Note: the PDK is modified. The flow below ran on ASAP7 with modified .lib files, in which the cells' delays, pin capacitances and power were randomly rescaled. The results are therefore not those of the original ASAP7. The other PDK files (.lef, .gds, wire RC) are unchanged.

[src/rtl/scratch_access_ctrl.sv]
// scratch_access_ctrl: sequencer between the control unit and the 256x10 scratch RAM.
// It accepts one memory or stack request at a time and owns the stack pointer.
// Each request runs IDLE -> EXEC -> FIN -> IDLE, with DONE pulsing in FIN.
// Optional macro SCR_STACK_GUARD_EN adds sticky overflow/underflow flags.
// With the guard, PUSH/CALL at STACK_LIMIT and POP at SP==0 are blocked.
module scratch_access_ctrl #(
  parameter int ADDR_W = 8,
  parameter int DATA_W = 10,
  parameter logic [ADDR_W-1:0] STACK_LIMIT = 8'hC0
) (
  input  logic              CLK,
  input  logic              RST,
  input  logic              REQ,
  input  logic [2:0]        OP,
  input  logic [7:0]        REG_DATA,
  input  logic [7:0]        REG_ADDR,
  input  logic [7:0]        IMM_ADDR,
  input  logic [DATA_W-1:0] PC,
  input  logic [DATA_W-1:0] SCR_RD_DATA,
  output logic [ADDR_W-1:0] SCR_ADDR,
  output logic [DATA_W-1:0] SCR_DATA_IN,
  output logic              SCR_WE,
  output logic [DATA_W-1:0] RD_DATA,
  output logic              RD_VALID,
  output logic              BUSY,
  output logic              DONE,
`ifdef SCR_STACK_GUARD_EN
  output logic              STK_OVF,
  output logic              STK_UNF,
`endif
  output logic [ADDR_W-1:0] SP
);

  localparam logic [1:0] ST_IDLE = 2'd0;
  localparam logic [1:0] ST_EXEC = 2'd1;
  localparam logic [1:0] ST_FIN  = 2'd2;

  localparam logic [2:0] OP_WSP  = 3'd0;
  localparam logic [2:0] OP_ST_R = 3'd1;
  localparam logic [2:0] OP_ST_I = 3'd2;
  localparam logic [2:0] OP_LD_R = 3'd3;
  localparam logic [2:0] OP_LD_I = 3'd4;
  localparam logic [2:0] OP_PUSH = 3'd5;
  localparam logic [2:0] OP_POP  = 3'd6;
  localparam logic [2:0] OP_CALL = 3'd7;

  logic [1:0]        state_q;
  logic [2:0]        op_q;
  logic [7:0]        reg_data_q;
  logic [ADDR_W-1:0] sp_q;
  logic [ADDR_W-1:0] scr_addr_q;
  logic [DATA_W-1:0] scr_data_q;
  logic [DATA_W-1:0] rd_data_q;
  logic              we_q;
  logic              push_full;
  logic              pop_empty;

  logic [ADDR_W-1:0] req_addr;
  logic [DATA_W-1:0] req_data;
  logic              req_access;
  logic              req_we;

`ifdef SCR_STACK_GUARD_EN
  logic ovf_q;
  logic unf_q;
  assign push_full = (sp_q == STACK_LIMIT);
  assign pop_empty = (sp_q == '0);
  assign STK_OVF   = ovf_q;
  assign STK_UNF   = unf_q;
`else
  assign push_full = 1'b0;
  assign pop_empty = 1'b0;
`endif

  // Work out the RAM address, write data and write intent of an incoming request;
  // SP cannot move between acceptance and EXEC, so stack addresses are final here.
  always_comb begin
    req_addr   = scr_addr_q;
    req_data   = scr_data_q;
    req_access = 1'b1;
    req_we     = 1'b0;
    case (OP)
      OP_WSP:  req_access = 1'b0;
      OP_ST_R: begin req_addr = ADDR_W'(REG_ADDR); req_data = DATA_W'(REG_DATA); req_we = 1'b1; end
      OP_ST_I: begin req_addr = ADDR_W'(IMM_ADDR); req_data = DATA_W'(REG_DATA); req_we = 1'b1; end
      OP_LD_R: req_addr = ADDR_W'(REG_ADDR);
      OP_LD_I: req_addr = ADDR_W'(IMM_ADDR);
      OP_PUSH: begin req_addr = sp_q - ADDR_W'(1); req_data = DATA_W'(REG_DATA); req_we = ~push_full; end
      OP_CALL: begin req_addr = sp_q - ADDR_W'(1); req_data = PC; req_we = ~push_full; end
      OP_POP:  req_addr = sp_q;
      default: req_access = 1'b0;
    endcase
  end

  // Request sequencing, SP update and read-data capture; reset overrides everything.
  always_ff @(posedge CLK) begin
    if (RST) begin
      state_q    <= ST_IDLE;
      op_q       <= OP_WSP;
      reg_data_q <= '0;
      sp_q       <= '0;
      scr_addr_q <= '0;
      scr_data_q <= '0;
      rd_data_q  <= '0;
      we_q       <= 1'b0;
`ifdef SCR_STACK_GUARD_EN
      ovf_q      <= 1'b0;
      unf_q      <= 1'b0;
`endif
    end else begin
      case (state_q)
        ST_IDLE: begin
          if (REQ) begin
            state_q    <= ST_EXEC;
            op_q       <= OP;
            reg_data_q <= REG_DATA;
            we_q       <= req_we;
            if (req_access) scr_addr_q <= req_addr;
            if (req_we)     scr_data_q <= req_data;
          end
        end
        ST_EXEC: begin
          state_q <= ST_FIN;
          we_q    <= 1'b0;
          case (op_q)
            OP_WSP:           sp_q <= ADDR_W'(reg_data_q);
            OP_LD_R, OP_LD_I: rd_data_q <= SCR_RD_DATA;
            OP_PUSH, OP_CALL: begin
              if (!push_full) sp_q <= sp_q - ADDR_W'(1);
`ifdef SCR_STACK_GUARD_EN
              else ovf_q <= 1'b1;
`endif
            end
            OP_POP: begin
              if (!pop_empty) begin
                sp_q      <= sp_q + ADDR_W'(1);
                rd_data_q <= SCR_RD_DATA;
              end else begin
                rd_data_q <= '0;
`ifdef SCR_STACK_GUARD_EN
                unf_q     <= 1'b1;
`endif
              end
            end
            default: ;
          endcase
        end
        ST_FIN:  state_q <= ST_IDLE;
        default: state_q <= ST_IDLE;
      endcase
    end
  end

  // The write strobe is gated by reset so a reset edge can never commit a write.
  assign SCR_WE      = (state_q == ST_EXEC) & we_q & ~RST;
  assign SCR_ADDR    = scr_addr_q;
  assign SCR_DATA_IN = scr_data_q;
  assign RD_DATA     = rd_data_q;
  assign SP          = sp_q;
  assign BUSY        = (state_q == ST_EXEC) | (state_q == ST_FIN);
  assign DONE        = (state_q == ST_FIN);
  assign RD_VALID    = (state_q == ST_FIN) &
                       ((op_q == OP_LD_R) | (op_q == OP_LD_I) | (op_q == OP_POP));

endmodule

[config.mk]
export PLATFORM = asap7
export DESIGN_NAME = scratch_access_ctrl
export DESIGN_NICKNAME = d
export VERILOG_FILES = /design/src/rtl/scratch_access_ctrl.sv
export SDC_FILE = /design/constraint.sdc
export NUM_CORES = 1
export LEC_CHECK = 0
export BUFFER_PORTS_ARGS = -buffer_cell BUFx4_ASAP7_75t_R
export CAP_MARGIN = 0
export CORE_ASPECT_RATIO = 1.25
export CORE_MARGIN = 1
export CORE_UTILIZATION = 54
export CORNER = TC
export DETAILED_ROUTE_END_ITERATION = 12
export PLACE_DENSITY = 0.82
export SLEW_MARGIN = 30
export SYNTH_ARGS = -nofsm -noshare
export SYNTH_HDL_FRONTEND = slang
export SYNTH_SLANG_ARGS = --single-unit
export TC_NLDM_LIB_FILES = /design/modified/asap7sc7p5t_AO_RVT_TT_nldm_211120.lib /design/modified/asap7sc7p5t_INVBUF_RVT_TT_nldm_220122.lib /design/modified/asap7sc7p5t_OA_RVT_TT_nldm_211120.lib /design/modified/asap7sc7p5t_SIMPLE_RVT_TT_nldm_211120.lib /design/modified/asap7sc7p5t_SEQ_RVT_TT_nldm_220123.lib
[constraint.sdc]
# times in ps, capacitances in fF
create_clock -name CLK -period 430 [get_ports CLK]
set_input_delay 21.5 -clock CLK [delete_from_list [all_inputs] [get_ports CLK]]
set_output_delay 21.5 -clock CLK [all_outputs]
set_load 1 [all_outputs]
[asap7_excerpts/config.mk]
# Some lines of asap7/config.mk
# The design's config.mk overrides what is set with ?=.
export DONT_USE_CELLS          = *x1p*_ASAP7* *xp*_ASAP7*
export DONT_USE_CELLS          += SDF* ICG*
export IO_PLACER_H             ?= M4
export IO_PLACER_V             ?= M5
export MIN_ROUTING_LAYER       ?= M2
export MIN_CLK_ROUTING_LAYER   ?= M4
export MAX_ROUTING_LAYER       ?= M7
[asap7_excerpts/tech.lef]
# Some lines of asap7/lef/asap7_tech_1x_201209.lef
LAYER M2
  TYPE ROUTING ;
  DIRECTION HORIZONTAL ;
  WIDTH 0.018 ;
  PITCH 0.045 0.036 ;
END M2
LAYER M3
  TYPE ROUTING ;
  DIRECTION VERTICAL ;
  PITCH 0.036 ;
  WIDTH 0.018 ;
END M3
LAYER M4
  TYPE ROUTING ;
  DIRECTION HORIZONTAL ;
  PITCH 0.048 ;
  WIDTH 0.024 ;
END M4
LAYER M5
  TYPE ROUTING ;
  DIRECTION VERTICAL ;
  PITCH 0.048 ;
  WIDTH 0.024 ;
END M5
LAYER M6
  TYPE ROUTING ;
  DIRECTION HORIZONTAL ;
  PITCH 0.064 ;
  WIDTH 0.032 ;
END M6
LAYER M7
  TYPE ROUTING ;
  DIRECTION VERTICAL ;
  PITCH 0.064 ;
  WIDTH 0.032 ;
  TYPE ROUTING ;
  DIRECTION VERTICAL ;
END M7
# Some lines of asap7/lef/asap7sc7p5t_28_R_1x_220121a.lef
SITE asap7sc7p5t
  CLASS CORE ;
  SIZE 0.054 BY 0.270 ;
END asap7sc7p5t
[asap7_excerpts/setRC.tcl]
# Some lines of asap7/setRC.tcl
# Resistance in kohm and capacitance in fF, per um of wire. Final timing uses extracted values instead.
set_layer_rc -layer M2 -resistance 4.62311E-02 -capacitance 1.84542E-01
set_layer_rc -layer M3 -resistance 3.63251E-02 -capacitance 1.53955E-01
set_layer_rc -layer M4 -resistance 2.03083E-02 -capacitance 1.89434E-01
set_layer_rc -layer M5 -resistance 1.93005E-02 -capacitance 1.71593E-01
set_layer_rc -layer M6 -resistance 1.18619E-02 -capacitance 1.76146E-01
set_layer_rc -layer M7 -resistance 1.25311E-02 -capacitance 1.47030E-01
set_wire_rc -signal -resistance 3.23151E-02 -capacitance 1.73323E-01
set_wire_rc -clock -resistance 5.13971E-02 -capacitance 1.44549E-01
[asap7_excerpts/modified/cells.lib]
/* modified .lib: these are not the original PDK's values */
/* An excerpt, not the whole library; the values are the modified ones that the flow read. Cells:
   for some kinds of gate, the type with the most instances after synthesis (run 1). It also covers
   part of the worst setup path after layout (run 1). Some of that path's arcs have their delay
   table, with only the index points near the path's slews and loads. Of an arc's conditions, only
   those that set its delay on the path are kept. The other tables are samples, cut to their first
   index points. Units and nominal conditions, the same in each file, are given once. Everything
   else is left out. */
/* /design/modified/asap7sc7p5t_AO_RVT_TT_nldm_211120.lib (modified) */
library (asap7sc7p5t_AO_RVT_TT_nldm_211120) {
  delay_model : table_lookup;
  capacitive_load_unit (1,ff);
  leakage_power_unit : "1pW";
  time_unit : "1ps";
  voltage_unit : "1V";
  nom_voltage : 0.7;
  lu_table_template (delay_template_7x7_x1) {
    variable_1 : input_net_transition;
    variable_2 : total_output_net_capacitance;
  }
  cell (AO21x1_ASAP7_75t_R) {
    area : 0.08748;
    leakage_power () {
      value : 128.613;
    }
    pin (Y) {
      direction : output;
      function : "(A1 * A2) + (B)";
      timing () {
        related_pin : "A2";
        timing_sense : positive_unate;
        timing_type : combinational;
        cell_rise (delay_template_7x7_x1) {
          index_1 ("80, 160, 320");
          index_2 ("0.72, 1.44, 2.88");
          values ( \
            "37.8689, 42.073, 49.617", \
            "46.8159, 51.1627, 58.7634", \
            "58.1693, 63.1045, 70.9532" \
          );
        }
      }
    }
    pin (A1) {
      direction : input;
      capacitance : 0.800676;
      rise_capacitance : 0.800676;
      fall_capacitance : 0.78837;
    }
    pin (A2) {
      direction : input;
      capacitance : 0.820829;
      rise_capacitance : 0.820829;
      fall_capacitance : 0.820238;
    }
    pin (B) {
      direction : input;
      capacitance : 0.821861;
      rise_capacitance : 0.812894;
      fall_capacitance : 0.821861;
    }
  }
  cell (AO31x2_ASAP7_75t_R) {
    area : 0.23328;
    pin (Y) {
      direction : output;
      function : "(A1 * A2 * A3) + (B)";
      timing () {
        related_pin : "B";
        timing_sense : positive_unate;
        timing_type : combinational;
        when : "(A1 * A2 * !A3)";
        cell_rise (delay_template_7x7_x1) {
          index_1 ("40, 80, 160");
          index_2 ("11.52, 23.04, 46.08");
          values ( \
            "70.273, 98.5219, 154.665", \
            "82.6801, 111.081, 167.22", \
            "100.752, 129.274, 185.667" \
          );
        }
      }
    }
    pin (A1) {
      direction : input;
      capacitance : 1.59489;
      rise_capacitance : 1.57749;
      fall_capacitance : 1.59489;
    }
    pin (A2) {
      direction : input;
      capacitance : 1.48455;
      rise_capacitance : 1.48455;
      fall_capacitance : 1.48175;
    }
    pin (A3) {
      direction : input;
      capacitance : 1.46974;
      rise_capacitance : 1.46974;
      fall_capacitance : 1.46565;
    }
    pin (B) {
      direction : input;
      capacitance : 1.31296;
      rise_capacitance : 1.31296;
      fall_capacitance : 1.31119;
    }
  }
}
/* /design/modified/asap7sc7p5t_INVBUF_RVT_TT_nldm_220122.lib (modified) */
library (asap7sc7p5t_INVBUF_RVT_TT_nldm_211120) {
  lu_table_template (delay_template_7x7_x1) {
    variable_1 : input_net_transition;
    variable_2 : total_output_net_capacitance;
  }
  cell (BUFx2_ASAP7_75t_R) {
    area : 0.0729;
    leakage_power () {
      value : 136.426;
    }
    pin (Y) {
      direction : output;
      function : "A";
      timing () {
        related_pin : "A";
        timing_sense : positive_unate;
        timing_type : combinational;
        cell_rise (delay_template_7x7_x1) {
          index_1 ("5, 10, 20");
          index_2 ("1.44, 2.88");
          values ( \
            "15.5966, 18.6502", \
            "17.2338, 20.2232", \
            "20.209, 23.2187" \
          );
        }
      }
    }
    pin (A) {
      direction : input;
      capacitance : 0.609078;
      rise_capacitance : 0.609078;
      fall_capacitance : 0.609022;
    }
  }
  cell (INVx1_ASAP7_75t_R) {
    area : 0.04374;
    leakage_power () {
      value : 28.1373;
    }
    pin (Y) {
      direction : output;
      function : "!A";
      timing () {
        related_pin : "A";
        timing_sense : negative_unate;
        timing_type : combinational;
        cell_rise (delay_template_7x7_x1) {
          index_1 ("5, 10, 20");
          index_2 ("0.72, 1.44, 2.88");
          values ( \
            "9.25558, 13.1873, 20.8712", \
            "11.6571, 15.5653, 23.1993", \
            "15.5349, 20.4599, 28.3606" \
          );
        }
      }
    }
    pin (A) {
      direction : input;
      capacitance : 0.638526;
      rise_capacitance : 0.638526;
      fall_capacitance : 0.638236;
    }
  }
}
/* /design/modified/asap7sc7p5t_OA_RVT_TT_nldm_211120.lib (modified) */
library (asap7sc7p5t_OA_RVT_TT_nldm_211120) {
  lu_table_template (delay_template_7x7_x1) {
    variable_1 : input_net_transition;
    variable_2 : total_output_net_capacitance;
  }
  power_lut_template (power_template_7x7_x1) {
    variable_1 : input_transition_time;
    variable_2 : total_output_net_capacitance;
  }
  cell (OA211x2_ASAP7_75t_R) {
    area : 0.11664;
    leakage_power () {
      value : 122.003;
    }
    pin (Y) {
      direction : output;
      function : "(A1 * B * C) + (A2 * B * C)";
      timing () {
        related_pin : "A1";
        timing_sense : positive_unate;
        timing_type : combinational;
        cell_rise (delay_template_7x7_x1) {
          index_1 ("5, 10");
          index_2 ("1.44, 2.88");
          values ( \
            "30.2171, 35.026", \
            "31.8355, 36.6504" \
          );
        }
      }
      internal_power () {
        related_pin : "C";
        when : "(!A1 * A2 * B)";
        rise_power (power_template_7x7_x1) {
          index_1 ("5, 10");
          index_2 ("1.44, 2.88, 5.76");
          values ( \
            "0.1861, 0.192213, 0.200023", \
            "0.184151, 0.190401, 0.198748" \
          );
        }
      }
    }
    pin (A1) {
      direction : input;
      capacitance : 0.717495;
      rise_capacitance : 0.710191;
      fall_capacitance : 0.717495;
    }
    pin (A2) {
      direction : input;
      capacitance : 0.759855;
      rise_capacitance : 0.759477;
      fall_capacitance : 0.759855;
    }
    pin (B) {
      direction : input;
      capacitance : 0.578904;
      rise_capacitance : 0.578904;
      fall_capacitance : 0.569697;
    }
    pin (C) {
      direction : input;
      capacitance : 0.594547;
      rise_capacitance : 0.594547;
      fall_capacitance : 0.581908;
    }
  }
}
/* /design/modified/asap7sc7p5t_SIMPLE_RVT_TT_nldm_211120.lib (modified) */
library (asap7sc7p5t_SIMPLE_RVT_TT_nldm_211120) {
  lu_table_template (delay_template_7x7_x1) {
    variable_1 : input_net_transition;
    variable_2 : total_output_net_capacitance;
  }
  power_lut_template (power_template_7x7_x1) {
    variable_1 : input_transition_time;
    variable_2 : total_output_net_capacitance;
  }
  cell (AND2x2_ASAP7_75t_R) {
    area : 0.08748;
    pin (Y) {
      direction : output;
      function : "(A * B)";
      timing () {
        related_pin : "A";
        timing_sense : positive_unate;
        timing_type : combinational;
        cell_fall (delay_template_7x7_x1) {
          index_1 ("40, 80, 160");
          index_2 ("2.88, 5.76, 11.52");
          values ( \
            "46.8981, 53.9855, 66.9732", \
            "60.4449, 67.8807, 81.0374", \
            "79.5731, 87.4635, 100.795" \
          );
        }
      }
      timing () {
        related_pin : "B";
        timing_sense : positive_unate;
        timing_type : combinational;
        cell_rise (delay_template_7x7_x1) {
          index_1 ("10, 20");
          index_2 ("1.44, 2.88");
          values ( \
            "27.9859, 32.781", \
            "32.0398, 36.7996" \
          );
        }
      }
    }
    pin (A) {
      direction : input;
      capacitance : 0.473659;
      rise_capacitance : 0.473659;
      fall_capacitance : 0.460701;
    }
    pin (B) {
      direction : input;
      capacitance : 0.515796;
      rise_capacitance : 0.515504;
      fall_capacitance : 0.515796;
    }
  }
  cell (AND3x1_ASAP7_75t_R) {
    area : 0.08748;
    leakage_power () {
      value : 95.722;
    }
    pin (Y) {
      direction : output;
      function : "(A * B * C)";
    }
    pin (A) {
      direction : input;
      capacitance : 0.57796;
      rise_capacitance : 0.57732;
      fall_capacitance : 0.57796;
    }
    pin (B) {
      direction : input;
      capacitance : 0.541955;
      rise_capacitance : 0.541955;
      fall_capacitance : 0.530279;
    }
    pin (C) {
      direction : input;
      capacitance : 0.541244;
      rise_capacitance : 0.541244;
      fall_capacitance : 0.528491;
    }
  }
  cell (NAND2x1_ASAP7_75t_R) {
    area : 0.08748;
    leakage_power () {
      value : 84.849;
    }
    pin (Y) {
      direction : output;
      function : "(!A) + (!B)";
      internal_power () {
        related_pin : "B";
        rise_power (power_template_7x7_x1) {
          index_1 ("5, 10");
          index_2 ("0.72, 1.44");
          values ( \
            "0.188078, 0.19556", \
            "0.180679, 0.186541" \
          );
        }
      }
    }
    pin (A) {
      direction : input;
      capacitance : 1.11891;
      rise_capacitance : 1.11891;
      fall_capacitance : 1.07799;
    }
    pin (B) {
      direction : input;
      capacitance : 1.11907;
      rise_capacitance : 1.11739;
      fall_capacitance : 1.11907;
    }
  }
  cell (NAND2x2_ASAP7_75t_R) {
    area : 0.1458;
    pin (Y) {
      direction : output;
      function : "(!A) + (!B)";
      timing () {
        related_pin : "B";
        timing_sense : negative_unate;
        timing_type : combinational;
        cell_rise (delay_template_7x7_x1) {
          index_1 ("20, 40, 80");
          index_2 ("11.52, 23.04");
          values ( \
            "29.8828, 49.92", \
            "36.5503, 56.406", \
            "48.7224, 69.4925" \
          );
        }
      }
    }
    pin (A) {
      direction : input;
      capacitance : 2.17192;
      rise_capacitance : 2.17192;
      fall_capacitance : 2.08772;
    }
    pin (B) {
      direction : input;
      capacitance : 2.30466;
      rise_capacitance : 2.3031;
      fall_capacitance : 2.30466;
    }
  }
  cell (NOR2x1_ASAP7_75t_R) {
    area : 0.08748;
    leakage_power () {
      value : 75.4978;
    }
    pin (Y) {
      direction : output;
      function : "(!A * !B)";
      timing () {
        related_pin : "A";
        timing_sense : negative_unate;
        timing_type : combinational;
        cell_rise (delay_template_7x7_x1) {
          index_1 ("5, 10");
          index_2 ("0.72, 1.44, 2.88");
          values ( \
            "9.02126, 11.7484, 17.1208", \
            "10.4828, 13.2314, 18.6318" \
          );
        }
      }
    }
    pin (A) {
      direction : input;
      capacitance : 1.07146;
      rise_capacitance : 1.03121;
      fall_capacitance : 1.07146;
    }
    pin (B) {
      direction : input;
      capacitance : 1.08838;
      rise_capacitance : 1.08838;
      fall_capacitance : 1.08574;
    }
  }
  cell (OR3x1_ASAP7_75t_R) {
    area : 0.08748;
    leakage_power () {
      value : 79.0292;
    }
    pin (Y) {
      direction : output;
      function : "(A) + (B) + (C)";
      timing () {
        related_pin : "A";
        timing_sense : positive_unate;
        timing_type : combinational;
        cell_rise (delay_template_7x7_x1) {
          index_1 ("5, 10, 20");
          index_2 ("0.72, 1.44");
          values ( \
            "9.84548, 12.1101", \
            "11.0855, 13.3458", \
            "13.213, 15.4788" \
          );
        }
      }
    }
    pin (A) {
      direction : input;
      capacitance : 0.621084;
      rise_capacitance : 0.621084;
      fall_capacitance : 0.618883;
    }
    pin (B) {
      direction : input;
      capacitance : 0.580715;
      rise_capacitance : 0.56883;
      fall_capacitance : 0.580715;
    }
    pin (C) {
      direction : input;
      capacitance : 0.581015;
      rise_capacitance : 0.568022;
      fall_capacitance : 0.581015;
    }
  }
  cell (XNOR2x2_ASAP7_75t_R) {
    area : 0.16038;
    leakage_power () {
      value : 179.768;
    }
    pin (Y) {
      direction : output;
      function : "(A * B) + (!A * !B)";
      timing () {
        related_pin : "A";
        timing_sense : positive_unate;
        timing_type : combinational;
        when : "B";
        cell_rise (delay_template_7x7_x1) {
          index_1 ("5, 10");
          index_2 ("1.44, 2.88, 5.76");
          values ( \
            "24.802, 28.9877, 36.1758", \
            "26.1096, 30.2948, 37.4844" \
          );
        }
      }
    }
    pin (A) {
      direction : input;
      capacitance : 1.03101;
      rise_capacitance : 1.0265;
      fall_capacitance : 1.03101;
    }
    pin (B) {
      direction : input;
      capacitance : 0.996769;
      rise_capacitance : 0.996769;
      fall_capacitance : 0.885916;
    }
  }
}
/* /design/modified/asap7sc7p5t_SEQ_RVT_TT_nldm_220123.lib (modified) */
library (asap7sc7p5t_SEQ_RVT_TT_nldm_220123) {
  lu_table_template (delay_template_7x7) {
    variable_1 : input_net_transition;
    variable_2 : total_output_net_capacitance;
  }
  power_lut_template (passive_power_template_7x1) {
    variable_1 : input_transition_time;
  }
  cell (DFFHQNx1_ASAP7_75t_R) {
    area : 0.2916;
    leakage_power () {
      value : 130.95;
    }
    pin (QN) {
      direction : output;
      function : "IQN";
      timing () {
        related_pin : "CLK";
        timing_sense : non_unate;
        timing_type : rising_edge;
        cell_fall (delay_template_7x7) {
          index_1 ("40, 80");
          index_2 ("1.44, 2.88, 5.76");
          values ( \
            "85.7765, 97.4149, 114.82", \
            "96.6076, 108.252, 125.668" \
          );
        }
      }
    }
    pin (CLK) {
      direction : input;
      capacitance : 0.526957;
      rise_capacitance : 0.526658;
      fall_capacitance : 0.526957;
      internal_power () {
        when : "(!D * !QN)";
        fall_power (passive_power_template_7x1) {
          index_1 ("5, 10");
          values ( \
            "0.539407, 0.536181" \
          );
        }
      }
    }
    pin (D) {
      direction : input;
      capacitance : 0.620292;
      rise_capacitance : 0.620292;
      fall_capacitance : 0.616834;
    }
    ff (IQN,IQNN) {
      clocked_on : "CLK";
      next_state : "!D";
    }
  }
}
Results with the modified .lib:
# Yosys cells after proc, flatten, opt, wreduce, memory -nomap -nowiden
# Cells that the tools add are included.
[classes]
addsub = 2
n_eq_ne = 15
n_mux = 8
n_bitwise = 8
reduce_logical = 20
[op_table]
columns = ["cell", "count"]
rows = [
  ["$pmux 8 s4", 1],
  ["$eq 3x3->1 const B", 8],
  ["$pmux 8 s3", 1],
  ["$pmux 10 s2", 1],
  ["$eq 3x2->1 const B", 3],
  ["$add 8x1->8 const B", 1],
  ["$reduce_and 2->1", 4],
  ["$reduce_and 4->1", 2],
  ["$reduce_or 2->1", 4],
  ["$sub 8x1->8 const B", 1],
  ["$logic_not 3->1", 2],
  ["$reduce_or 3->1", 2],
  ["$pmux 2 s2", 1],
  ["$reduce_bool 2->1", 2],
  ["$reduce_bool 4->1", 1],
  ["$reduce_or 4->1", 1],
  ["$and 1x1->1", 3],
  ["$eq 3x1->1 const B", 1],
  ["$or 1x1->1", 3],
  ["$reduce_bool 3->1", 1],
  ["$eq 2x1->1 const B", 1],
  ["$eq 2x2->1 const B", 1],
  ["$logic_not 2->1", 1],
  ["$mux 1", 2],
  ["other kinds (4)", 5],
]
[word_totals]
reg_bits = 50
inputBits = 50
elab_cells = 61

# Longest topological paths before layout
# Gate-level depths: netlist (run 1).
[depth]
ltp_word = 5
depth_mapped = 8
depth_no_buf = 5

# Worst setup path after synthesis (run 1)
# OpenSTA, ideal clock, no wires.
[synth_path]
path_type = "reg2reg"
startpoint = "register sp_q[2] (netlist: SP[2])"
endpoint = "register sp_q[7] (netlist: SP[7])"
arrival_time_ps = 309.3
setup_slack_ps = 95.3
stages_incl_launch_ff = 6
synth_period_minus_slack_ps = 334.7
cell_sequence = "DFFHQNx1 AND5x2 AND3x1 XNOR2x2 OA222x2 AOI21x1"
[synth_via]
elab_chain_len = 2
elab_cells_between_ends = 3
classes_between = "add/sub (2); mux (1)"
[synth_rtl]
columns = ["item", "line", "rtl"]
rows = [
  ["start: declaration", "50", "logic [ADDR_W-1:0] sp_q;"],
  ["start signal: assignment", "126", "OP_WSP: sp_q <= ADDR_W'(reg_data_q);"],
  ["start signal: assignment", "129", "if (!push_full) sp_q <= sp_q - ADDR_W'(1);"],
  ["start signal: assignment", "136", "sp_q <= sp_q + ADDR_W'(1);"],
  ["$add 8x1->8 or $sub 8x1->8 (tied branches)", "136, 129", ""],
  ["$pmux 8 s3 (*)", "125", "case (op_q)"],
]
# Mark *: on every way between the ends. The rest lies on a longest branch, timed or not.
# A chain may end at the register's enable or synchronous reset.

# Worst setup path in the final report (run 1)
[layout_path]
startpoint = "register state_q[1]"
endpoint = "register scr_data_q[9] (netlist: SCR_DATA_IN[9])"
[layout_via]
elab_chain_len = 2
[layout_rtl]
columns = ["item", "line", "rtl"]
rows = [
  ["start: declaration", "47", "logic [1:0] state_q;"],
  ["start signal: assignment", "98", "state_q <= ST_IDLE;"],
  ["start signal: assignment", "114", "state_q <= ST_EXEC;"],
  ["start signal: assignment", "123", "state_q <= ST_FIN;"],
  ["$logic_not 2->1", "111", "case (state_q)"],
  ["$reduce_and 4->1 (no line)", "n/a", ""],
  ["end signal: assignment", "119", "if (req_we) scr_data_q <= req_data;"],
  ["end: declaration", "52", "logic [DATA_W-1:0] scr_data_q;"],
]
# No other way between the ends.

# The excerpt's cells in the synthesized netlist (run 1)
[synth_cells_by_type]
columns = ["lib_cell", "count", "area_um2"]
rows = [
  ["DFFHQNx1", 50, 14.580],
  ["INVx1", 45, 1.968],
  ["OA211x2", 37, 4.316],
  ["NAND2x1", 37, 3.237],
  ["AO21x1", 30, 2.624],
  ["AND3x1", 19, 1.662],
  ["AND2x2", 17, 1.487],
  ["BUFx2", 14, 1.021],
  ["OR3x1", 11, 0.962],
  ["XNOR2x2", 9, 1.443],
  ["NOR2x1", 7, 0.612],
  ["AO31x2", 1, 0.233],
  ["NAND2x2", 1, 0.146],
  ["types not in the excerpt (27)", 67, 8.763],
  ["all cells", 345, 43.055],
]

# Cell delays on the worst setup path of the routed design (run 1)
# Extracted parasitics: loads include the wires, and delays are computed at the effective capacitance, not at the whole load.
[layout_launch]
path_type = "reg2reg"
launch_clock_arrival_ps = 55.6
[layout_path_arcs]
columns = ["lib_cell", "pins", "edge_in_out", "input_wire_delay_ps", "input_transition_ps", "fanout", "output_load_fF", "arc_delay_ps"]
rows = [
  ["DFFHQNx1", "CLK to QN", "rise to fall", 0.0, 46.4, 7, 5.56, 115.2],
  ["AND2x2", "A to Y", "fall to fall", 0.2, 74.7, 2, 3.06, 59.0],
  ["NAND2x2", "B to Y", "fall to rise", 0.2, 23.1, 15, 16.13, 37.0],
  ["AO31x2", "B to Y", "rise to rise", 4.8, 73.4, 19, 20.27, 97.4],
  ["AO21x1", "A2 to Y", "rise to rise", 3.6, 126.7, 1, 0.62, 42.5],
  ["AND2x2", "B to Y", "rise to rise", 0.1, 15.7, 1, 0.74, 28.0],
]
[layout_path_end]
arrival_time_ps = 443.6
required_ps = 469.6
setup_slack_ps = 26.1

Results with the modified .lib:
==> results.yml, run 1 <==
status:
  outcome: "finished, final reports clean"
die:
  initial_core_util_pct: 55.8
  rows: 36
  fp.dieH_um: 12.0
  ios: 90
  die_x_um: 9.99
  dieArea_um2: 120
  coreArea_um2: 77.2
clock_tree:
  cts.path.max_buffers: 2
  cts_made_buffers: 5
  cts.htree.levels: 2
  clock-root-buffer: "BUFx2"
  insertion_delay_ps: 56
  cts_setup_buffers: 0
  cts.clk_slew.worst_paths_ps: 46
  clock-sinks: 50
  ctsHoldBuffers: 21
  post_cts_resize_count: 0
  tritoncts: "done"
pwr:
  p_comb_share_pct: 33.9
  clkPwrFrac_pct: 22.8
  p_leak_nw: 43.2
  ir_drop_mv: 2.47
  p_seq_share_pct: 43.4
  p_switching_mw: 0.109
  switching_share_pct: 31.7
  power_density_nw_per_um2: 6240
  p_int_mw: 0.234
placement:
  place_congestion: 0.535
  place_hpwl_um: 725
  port_buffers: 89
  dpl.cell_count: 490
synth:
  synthSimpleGateAreaFrac_pct: 23.4
  synth_cells: 345
  synthAdderAreaFrac_pct: 0
  syn_area_um2: 43.1
  synth_area_per_cell_um2: 0.125
  ys_types: 40
  async_flop_share_pct: 0
  synth-compound-area-share_pct: 29.1
  yosysSeqAreaShare_pct: 33.9
  synth_xor_area_share_pct: 3.73
  synth_comb_area_leader: "compound AO/OA/AOI/OAI gates"
  ys_warn_count: 1
  synthFlopType: "DFFHQNx1"
  syn_nets: 395
  ys_ff_latch: 50
finish:
  fin_cells: 519
  num-fill-cells: 411
  layout_commonest_cell: "BUFx4"
  n_antenna_cell: 0
  nNetsFinal: 496
  drive_gt1_share_pct: 47.2
  area_delta_synth_final_pct: 27.7
  final_cell_mix: "BUFx4 (89), DFFHQNx1 (50), INVx1 (44), NAND2x1 (37), OA211x2 (37)"
timing:
  drv_slew: 0
  hold_viol: 0
  setup_violations: 0
  clock-skew-final_ps: 5.62
  fin_setup_tns_ps: 0
  relSlewSlack_pct: 59.0
  post-route-period-util_pct: 93.9
  tightest_slew_ps: 131
  rsz0062_at_grt: "no"
  max_freq_mhz: 2480
  min_period_ps: 404
job:
  maxCapViolCount: 0
route:
  dr.pass1.iters: 4
  avgRoutedWirePerCell_um: 1.85
  vias: 3498
  drc: 0
  drt_iter0_drc: 59
  drtAntennaViolNets: 0
  via_per_inst: 6.74
  finalWirelength_um: 960
critical_path:
  critical_path.max_stage_delay_ps: 115
  crit_path_start_kind: "flop"
  path_max_fanout: 19
  end_kind: "flop"
  critPathSlowestCell: "DFFHQNx1"
  critical_path_arrival_ps: 444
  cp.required_ps: 470
  cpMostUsedCell: "AND2x2"
  cpLargestDelayFamily: "compound AO/OA/AOI/OAI gates"
  crit_chain: "AND2x2 -> NAND2x2 -> AO31x2 -> AO21x1 -> AND2x2"
  path_class: "reg2reg"
  path_buf_inv: 0
global_routing:
  grt_max_degree: 23
  grt_pass1_wl_mm: 1.57
  first_global_vias: 3419
  grt-ovfl-total: 0
  grt_util_all_layers_pct: 10.0
hold_path:
  hold_class: "in2reg"
[power groups by stage]
| stage | clock [mW] | combinational, mW | sequential [mW] |
|---|---|---|---|
| after floorplan | 0 | 0.0847 | 0.152 |
| after global placement | 0 | 0.111 | 0.155 |
| after detailed placement | 0 | 0.112 | 0.155 |
| after CTS | 0.0788 | 0.116 | 0.149 |
| after global routing | 0.0817 | 0.121 | 0.149 |
| final | 0.0781 | 0.116 | 0.149 |
[per-stage QoR]
step	utilization (%)	setup WS [ps]	total power, mW	instance area (um^2)	hold WS (ps)
final	71.3	26.1	0.343	55.0	7.83
after global placement	68.3	40.9	0.266	52.7	53.5
after CTS	71.3	29.2	0.344	55.0	5.60
after floorplan	-	95.3	0.237	43.1	42.7
after detailed placement	68.3	33.8	0.267	52.7	54.3
after global routing	71.3	20.2	0.352	55.0	4.06
[worst paths after layout]
| kind | from | end | slack [ps] | cells after the start |
|---|---|---|---|---|
| worst min register to register | we_q | we_q | 82 | 2 |
| worst max register to register | state_q[1] | SCR_DATA_IN[9] | 26 | 5 |
| worst min-delay path | SCR_RD_DATA[0] | RD_DATA[0] | 8 | 3 |
| worst max-delay path | state_q[1] | SCR_DATA_IN[9] | 26 | 5 |
[sequential cells by signal, indices dropped and copies added (netlist names)]
signal,flops
state_q,2
SCR_ADDR,8
SP,8
SCR_DATA_IN,10
we_q,1
RD_DATA,10
reg_data_q,8
op_q,3
[layout make-up]
class                   count  area [um^2]  area share (%)
flip-flops and latches     50         14.6            26.5
repair buffers            116         11.1            20.3
inverters                  49         2.22            4.03
well taps                  72         2.10            3.82
clock buffers               7        0.642            1.17
clock inverters             1        0.102           0.186
multi-input cells         224         24.2            44.0
[kinds of logic after synthesis]
group	after synthesis
buffers and inverters	71
xor gates and xnor gates	10
and+or+nand+nor	109
AOI/OAI and AO/OA	105
DFF	50
[Yosys cell counts (all sizes together), types with 3 or more instances]
cell type | count | area [um^2]
OA211 | 37 | 4.32
AND3 | 20 | 1.76
AOI21 | 7 | 0.816
INV | 49 | 2.20
NOR2 | 7 | 0.612
BUF | 22 | 2.07
AOI211 | 6 | 1.05
NAND2 | 38 | 3.38
AOI221 | 4 | 0.816
AND2 | 18 | 1.63
OR3 | 11 | 0.962
AO32 | 6 | 0.700
OR2 | 6 | 0.525
AO221 | 3 | 0.437
OAI21 | 3 | 0.350
XNOR2 | 9 | 1.44
AND5 | 3 | 0.525
AO21 | 31 | 2.73
DFFHQN | 50 | 14.6
[routing by layer]
metal,up-vias,GRT usage (%),wire (um)
M3,201,21.1,488
M4,58,3.17,82
M2,1836,20.1,331
M1,1403,-,-
M5,0,4.07,57
M7,-,0,0
M6,0,0,0
[worst register-to-register path, stage delays in order (launching register included)]
cell,delay (ps)
DFFHQNx1,115
AND2x2,59
NAND2x2,37
AO31x2,102
AO21x1,46
AND2x2,28
Note: power is estimated with default switching activity, not from simulation.
==> run 2: changes to the inputs <==
CORE_UTILIZATION = 35   (was 54)
PLACE_DENSITY = default   (was 0.82)
Results with the modified .lib:
==> run 2 against run 1 <==
  * Setup slack improved by 40 ps
  * Via count shrank 1.7%
  * Critical path type unchanged
  * Sequential cell count did not move
==> results.yml, run 2 (synthesized netlist as in run 1, its figures left out) <==
route:
  finalWirelength_mm: 1.04
  wl_m2_um: 382
  dr.pass1.iters: 3
  vias: 3440
  via_per_inst: 6.47
  avgRoutedWirePerCell_um: 1.96
  drc: 0
  wl_m3_um: 532
  drt_iter0_drc: 67
  wl_m4_um: 72
  drtAntennaViolNets: 0
finish:
  n_antenna_cell: 0
  drive_gt1_share_pct: 46.6
  nNetsFinal: 492
  final_cell_mix: "BUFx4 (94), DFFHQNx1 (50), INVx1 (44), NAND2x1 (37), OA211x2 (37)"
  layout_commonest_cell: "BUFx4"
  num-fill-cells: 670
  fin_cells: 532
  area_delta_synth_final_pct: 28.5
clock_tree:
  cts_setup_buffers: 0
  post_cts_resize_count: 0
  tritoncts: "done"
  clock-sinks: 50
  ctsHoldBuffers: 11
  cts.clk_slew.worst_paths_ps: 27
  cts_made_buffers: 5
  clock-root-buffer: "BUFx4"
  cts.htree.levels: 2
  cts.path.max_buffers: 2
  insertion_delay_ps: 54
global_routing:
  grt-ovfl-total: 0
  grt_max_degree: 25
  first_global_vias: 3311
  grt_util_all_layers_pct: 7.44
  grt_pass1_wl_mm: 1.61
critical_path:
  cp.required_ps: 464
  path_class: "reg2reg"
  end_kind: "flop"
  critical_path_arrival_ps: 398
  path_max_fanout: 8
  crit_path_start_kind: "flop"
timing:
  post-route-period-util_pct: 84.6
  setup_violations: 0
  max_freq_mhz: 2750
  fin_setup_tns_ps: 0
  hold_viol: 0
  relSlewSlack_pct: 59.7
  clock-skew-final_ps: 3.54
  drv_slew: 0
  min_period_ps: 364
  rsz0062_at_grt: "no"
  tightest_slew_ps: 129
die:
  ios: 90
  coreArea_um2: 120
  initial_core_util_pct: 35.9
  dieArea_um2: 172
  die_x_um: 11.9
  fp.dieH_um: 14.4
  rows: 45
hold_path:
  hold_class: "in2reg"
placement:
  port_buffers: 89
  place_hpwl_um: 805
  place_congestion: 0.543
  dpl.cell_count: 510
pwr:
  power_mw: 0.348
  ir_drop_mv: 1.84
  power_density_nw_per_um2: 6280
  p_leak_nw: 43.2
job:
  maxCapViolCount: 0
status:
  outcome: "finished, final reports clean"
run 2: stage by stage:
step | utilization [%] | hold WS [ps] | cell area, um^2 | setup slack [ps]
after floorplan | - | 42.7 | 43.1 | 95.3
after global placement | 44.5 | 54.5 | 53.5 | 77.9
after detailed placement | 44.5 | 55.8 | 53.5 | 74.9
after CTS | 45.8 | 0.623 | 55.0 | 68.5
after global routing | 46.1 | 0.224 | 55.3 | 59.8
final | 46.1 | 1.85 | 55.3 | 66.4
run 2: report_power, final:
part | internal (mW) | switching [mW] | leakage (nW)
registers | 0.141 | 0.00926 | 6.37
logic | 0.0654 | 0.0504 | 36.0
clock network | 0.0335 | 0.0483 | 0.878
run 2: final cells by class:
class | instances | area (um^2) | area share [%]
multi-input combinational | 224 | 24.2 | 43.8
sequential | 50 | 14.6 | 26.4
timing repair buffer | 112 | 10.9 | 19.8
tap | 90 | 2.62 | 4.74
inverter | 49 | 2.22 | 4.01
clock buffer | 6 | 0.685 | 1.24
clock inverter | 1 | 0.0729 | 0.132
run 2: worst paths after layout:
path | depth (start not counted) | slack (ps) | from | to
min | 2 | 2 | REG_DATA[3] | reg_data_q[3]
max reg2reg | 4 | 66 | op_q[1] | SP[0]
max | 4 | 66 | op_q[1] | SP[0]
min reg2reg | 2 | 80 | we_q | we_q
run 2: layer usage:
metal	part of all wire [%]	track usage [%]	vias to the layer above
M5	5.2	3.06	0
M6	0	0	0
M7	0	0	-
M4	6.9	1.94	60
M3	51	15.4	181
M1	-	-	1394
M2	37	15.7	1805
run 2: worst max-delay path, stage by stage (launching register included):
cell and delay [ps]:
DFFHQNx1 120, AO21x2 58, AOI211x1 63, OA211x2 81
AOI211x1 20
==> run 3: changes to the inputs <==
ABC_AREA = 1   (was default)
clock period = 345 ps   (was 430 ps; I/O delays follow)
Results with the modified .lib:
==> run 3 against run 2 <==
  * Area after synthesis rose by 16%
  * Hold slack lost 0.79 ps
  * Final cell count is 24% higher
  * Sequential share of layout area is 3.5 points lower
  * Non-clock buffer count up 13
  * Clock power is 59% higher
  * Sequential cell count did not move
  * Synthesized cell count up 31%
  * Critical path type is now reg2out
  * Highest routed layer unchanged
==> results.yml, run 3 <==
synth:
  synth_cells: 452
  async_flop_share_pct: 0
  synthSimpleGateAreaFrac_pct: 46.8
  synth-compound-area-share_pct: 11.9
  synth_top_cells_by_count: "NOR2x1 (84), NAND2x1 (74), INVx1 (63)"
  synth_comb_area_leader: "simple AND/OR/NAND/NOR gates"
  ys_warn_count: 1
  synthAdderAreaFrac_pct: 0
  syn_nets: 502
  netlist_top_cells_area: "DFFHQNx1 (29%), NOR2x1 (15%), NAND2x1 (13%)"
  synth_area_per_cell_um2: 0.111
  yosysSeqAreaShare_pct: 29.1
  yosysMostFrequentCell: "NOR2x1"
  syn_area_um2: 50.1
  synth_largest_area_cell: "DFFHQNx1"
  synth.top_cell.area_share_pct: 29.1
  synth_xor_area_share_pct: 0.961
  ys_ff_latch: 50
  ys_types: 29
  synthFlopType: "DFFHQNx1"
critical_path:
  path_class: "reg2out"
  crit_chain: "OA21x2 -> NOR2x1 -> AND2x2 -> BUFx4"
  critical_path_arrival_ps: 311
  path_buf_inv: 1
  r2r-start: "state_q[1]"
  critPathSlowestCell: "DFFHQNx1"
  crit_path_start_kind: "flop"
  critical_path.max_stage_delay_ps: 104
  reg2reg_setup_slack_ps: 40
  path_depth: 4
  end_kind: "output port"
  cpLargestDelayFamily: "flip-flops"
  r2r_cells: 7
  path_max_fanout: 11
  regToRegEndpoint: "SCR_DATA_IN[9]"
  cp.required_ps: 328
timing:
  hold_viol: 0
  rsz0062_at_grt: "no"
  min_period_ps: 328
  post-route-period-util_pct: 95.2
  setup_violations: 0
  drv_slew: 0
  clock-skew-final_ps: 4.46
  fin_setup_tns_ps: 0
  max_freq_mhz: 3050
  relSlewSlack_pct: 64.9
  tightest_slew_ps: 112
die:
  fp.dieH_um: 15.4
  initial_core_util_pct: 35.6
  die_x_um: 12.7
  dieArea_um2: 195
  coreArea_um2: 141
  rows: 49
  ios: 90
clock_tree:
  tritoncts: "done"
  cts.path.max_buffers: 2
  clock-root-buffer: "BUFx4"
  cts_made_buffers: 5
  post_cts_resize_count: 0
  cts.htree.levels: 2
  insertion_delay_ps: 56
  clock-sinks: 50
  cts.clk_slew.worst_paths_ps: 30
status:
  outcome: "finished, final reports clean"
finish:
  layout_commonest_cell: "BUFx4"
  n_antenna_cell: 0
  drive_gt1_share_pct: 32.3
  nNetsFinal: 610
  num-fill-cells: 781
  post-route-util_pct: 45.3
  final_cell_mix: "BUFx4 (94), NOR2x1 (84), NAND2x1 (74), INVx1 (62), DFFHQNx1 (50)"
  area_delta_synth_final_pct: 27.5
global_routing:
  grt_util_all_layers_pct: 6.89
  grt-ovfl-total: 0
  first_global_vias: 3788
  grt_pass1_wl_mm: 1.74
  grt_max_degree: 21
hold_path:
  holdPathStages: 5
  hold_end: "we_q"
  hold_start: "REQ"
  hold_class: "in2reg"
route:
  drt_iter0_drc: 59
  avgRoutedWirePerCell_um: 1.63
  vias: 3799
  finalWirelength_mm: 1.08
  drtAntennaViolNets: 0
  drc: 0
  via_per_inst: 5.76
  dr.pass1.iters: 3
pwr:
  p_leak_nw: 48.0
  power_density_nw_per_um2: 7690
  ir_drop_mv: 2.73
  power_mw: 0.490
placement:
  port_buffers: 89
  place_congestion: 0.539
  place_hpwl_um: 872
job:
  maxCapViolCount: 0
-- run 3: cell types whose count changed after synthesis, sizes merged, moves of 9 or more --
cell	change
AND2	-13
AO21	-13
NOR2	+77
OR4	+13
OA21	+11
NAND2	+42
XNOR2	-9
OA211	-33
OAI21	+11
NAND3	+12
OR3	+10
INV	+24
-- run 3: worst max path at each step --
stage	start	end	slack, ps
after floorplan	op_q[2]	SP[5]	57
after CTS	op_q[0]	RD_VALID	9
after detailed placement	op_q[0]	SP[4]	32
final	op_q[1]	RD_VALID	17
after global routing	op_q[2]	RD_VALID	6
after global placement	op_q[0]	SP[4]	36
-- run 3: cells by family after synthesis --
| group | Yosys count |
|---|---|
| XOR/XNOR | 3 |
| AND/OR/NAND/NOR | 246 |
| buffers and inverters | 97 |
| AO/OA/AOI/OAI | 56 |
| flip-flops | 50 |
-- run 3: report_power, final --
part	internal (mW)	leakage [nW]	total [mW]	switching (mW)
clock network	0.0645	1.43	0.130	0.0656
logic	0.0804	40.2	0.172	0.0916
registers	0.176	6.38	0.188	0.0119
total	0.321	48.0	0.490	0.169
-- run 3: what timing repair did --
item	4_1_cts	5_1_grt
setup buffers	0	1
hold buffers	20	1
hold endpoints to repair	21	1
setup endpoints to repair	0	1
-- run 3: layout make-up --
class	count	area [um^2]	area share (%)
tap	98	2.86	4.48
timing repair buffer	125	11.9	18.7
sequential	50	14.6	22.9
clock inverter	1	0.117	0.183
multi-input combinational	305	29.9	46.8
inverter	73	3.43	5.37
clock buffer	7	1.01	1.58
-- run 3: through the flow --
stage	hold slack (ps)	area, um^2	worst slack [ps]	std cells
after floorplan	28.0	50.1	56.7	452
after global placement	52.2	61.1	36.2	629
after detailed placement	52.3	61.1	32.3	629
after CTS	0.0767	63.6	8.90	657
after global routing	0.966	63.8	5.79	659
final	1.06	63.8	16.7	659
-- run 3: worst min-delay path: stages --
cell,delay [ps]
BUFx4,18
NAND2x1,8
INVx1,11
OR3x1,14
AOI21x1,12
-- run 3: layer usage --
metal	GRT usage (%)	vias up	routed length (um)
M7	0	-	0
M6	0	0	0
M5	2.10	0	39
M4	2.17	47	71
M3	14.9	153	549
M2	14.1	1975	414
M1	-	1624	-
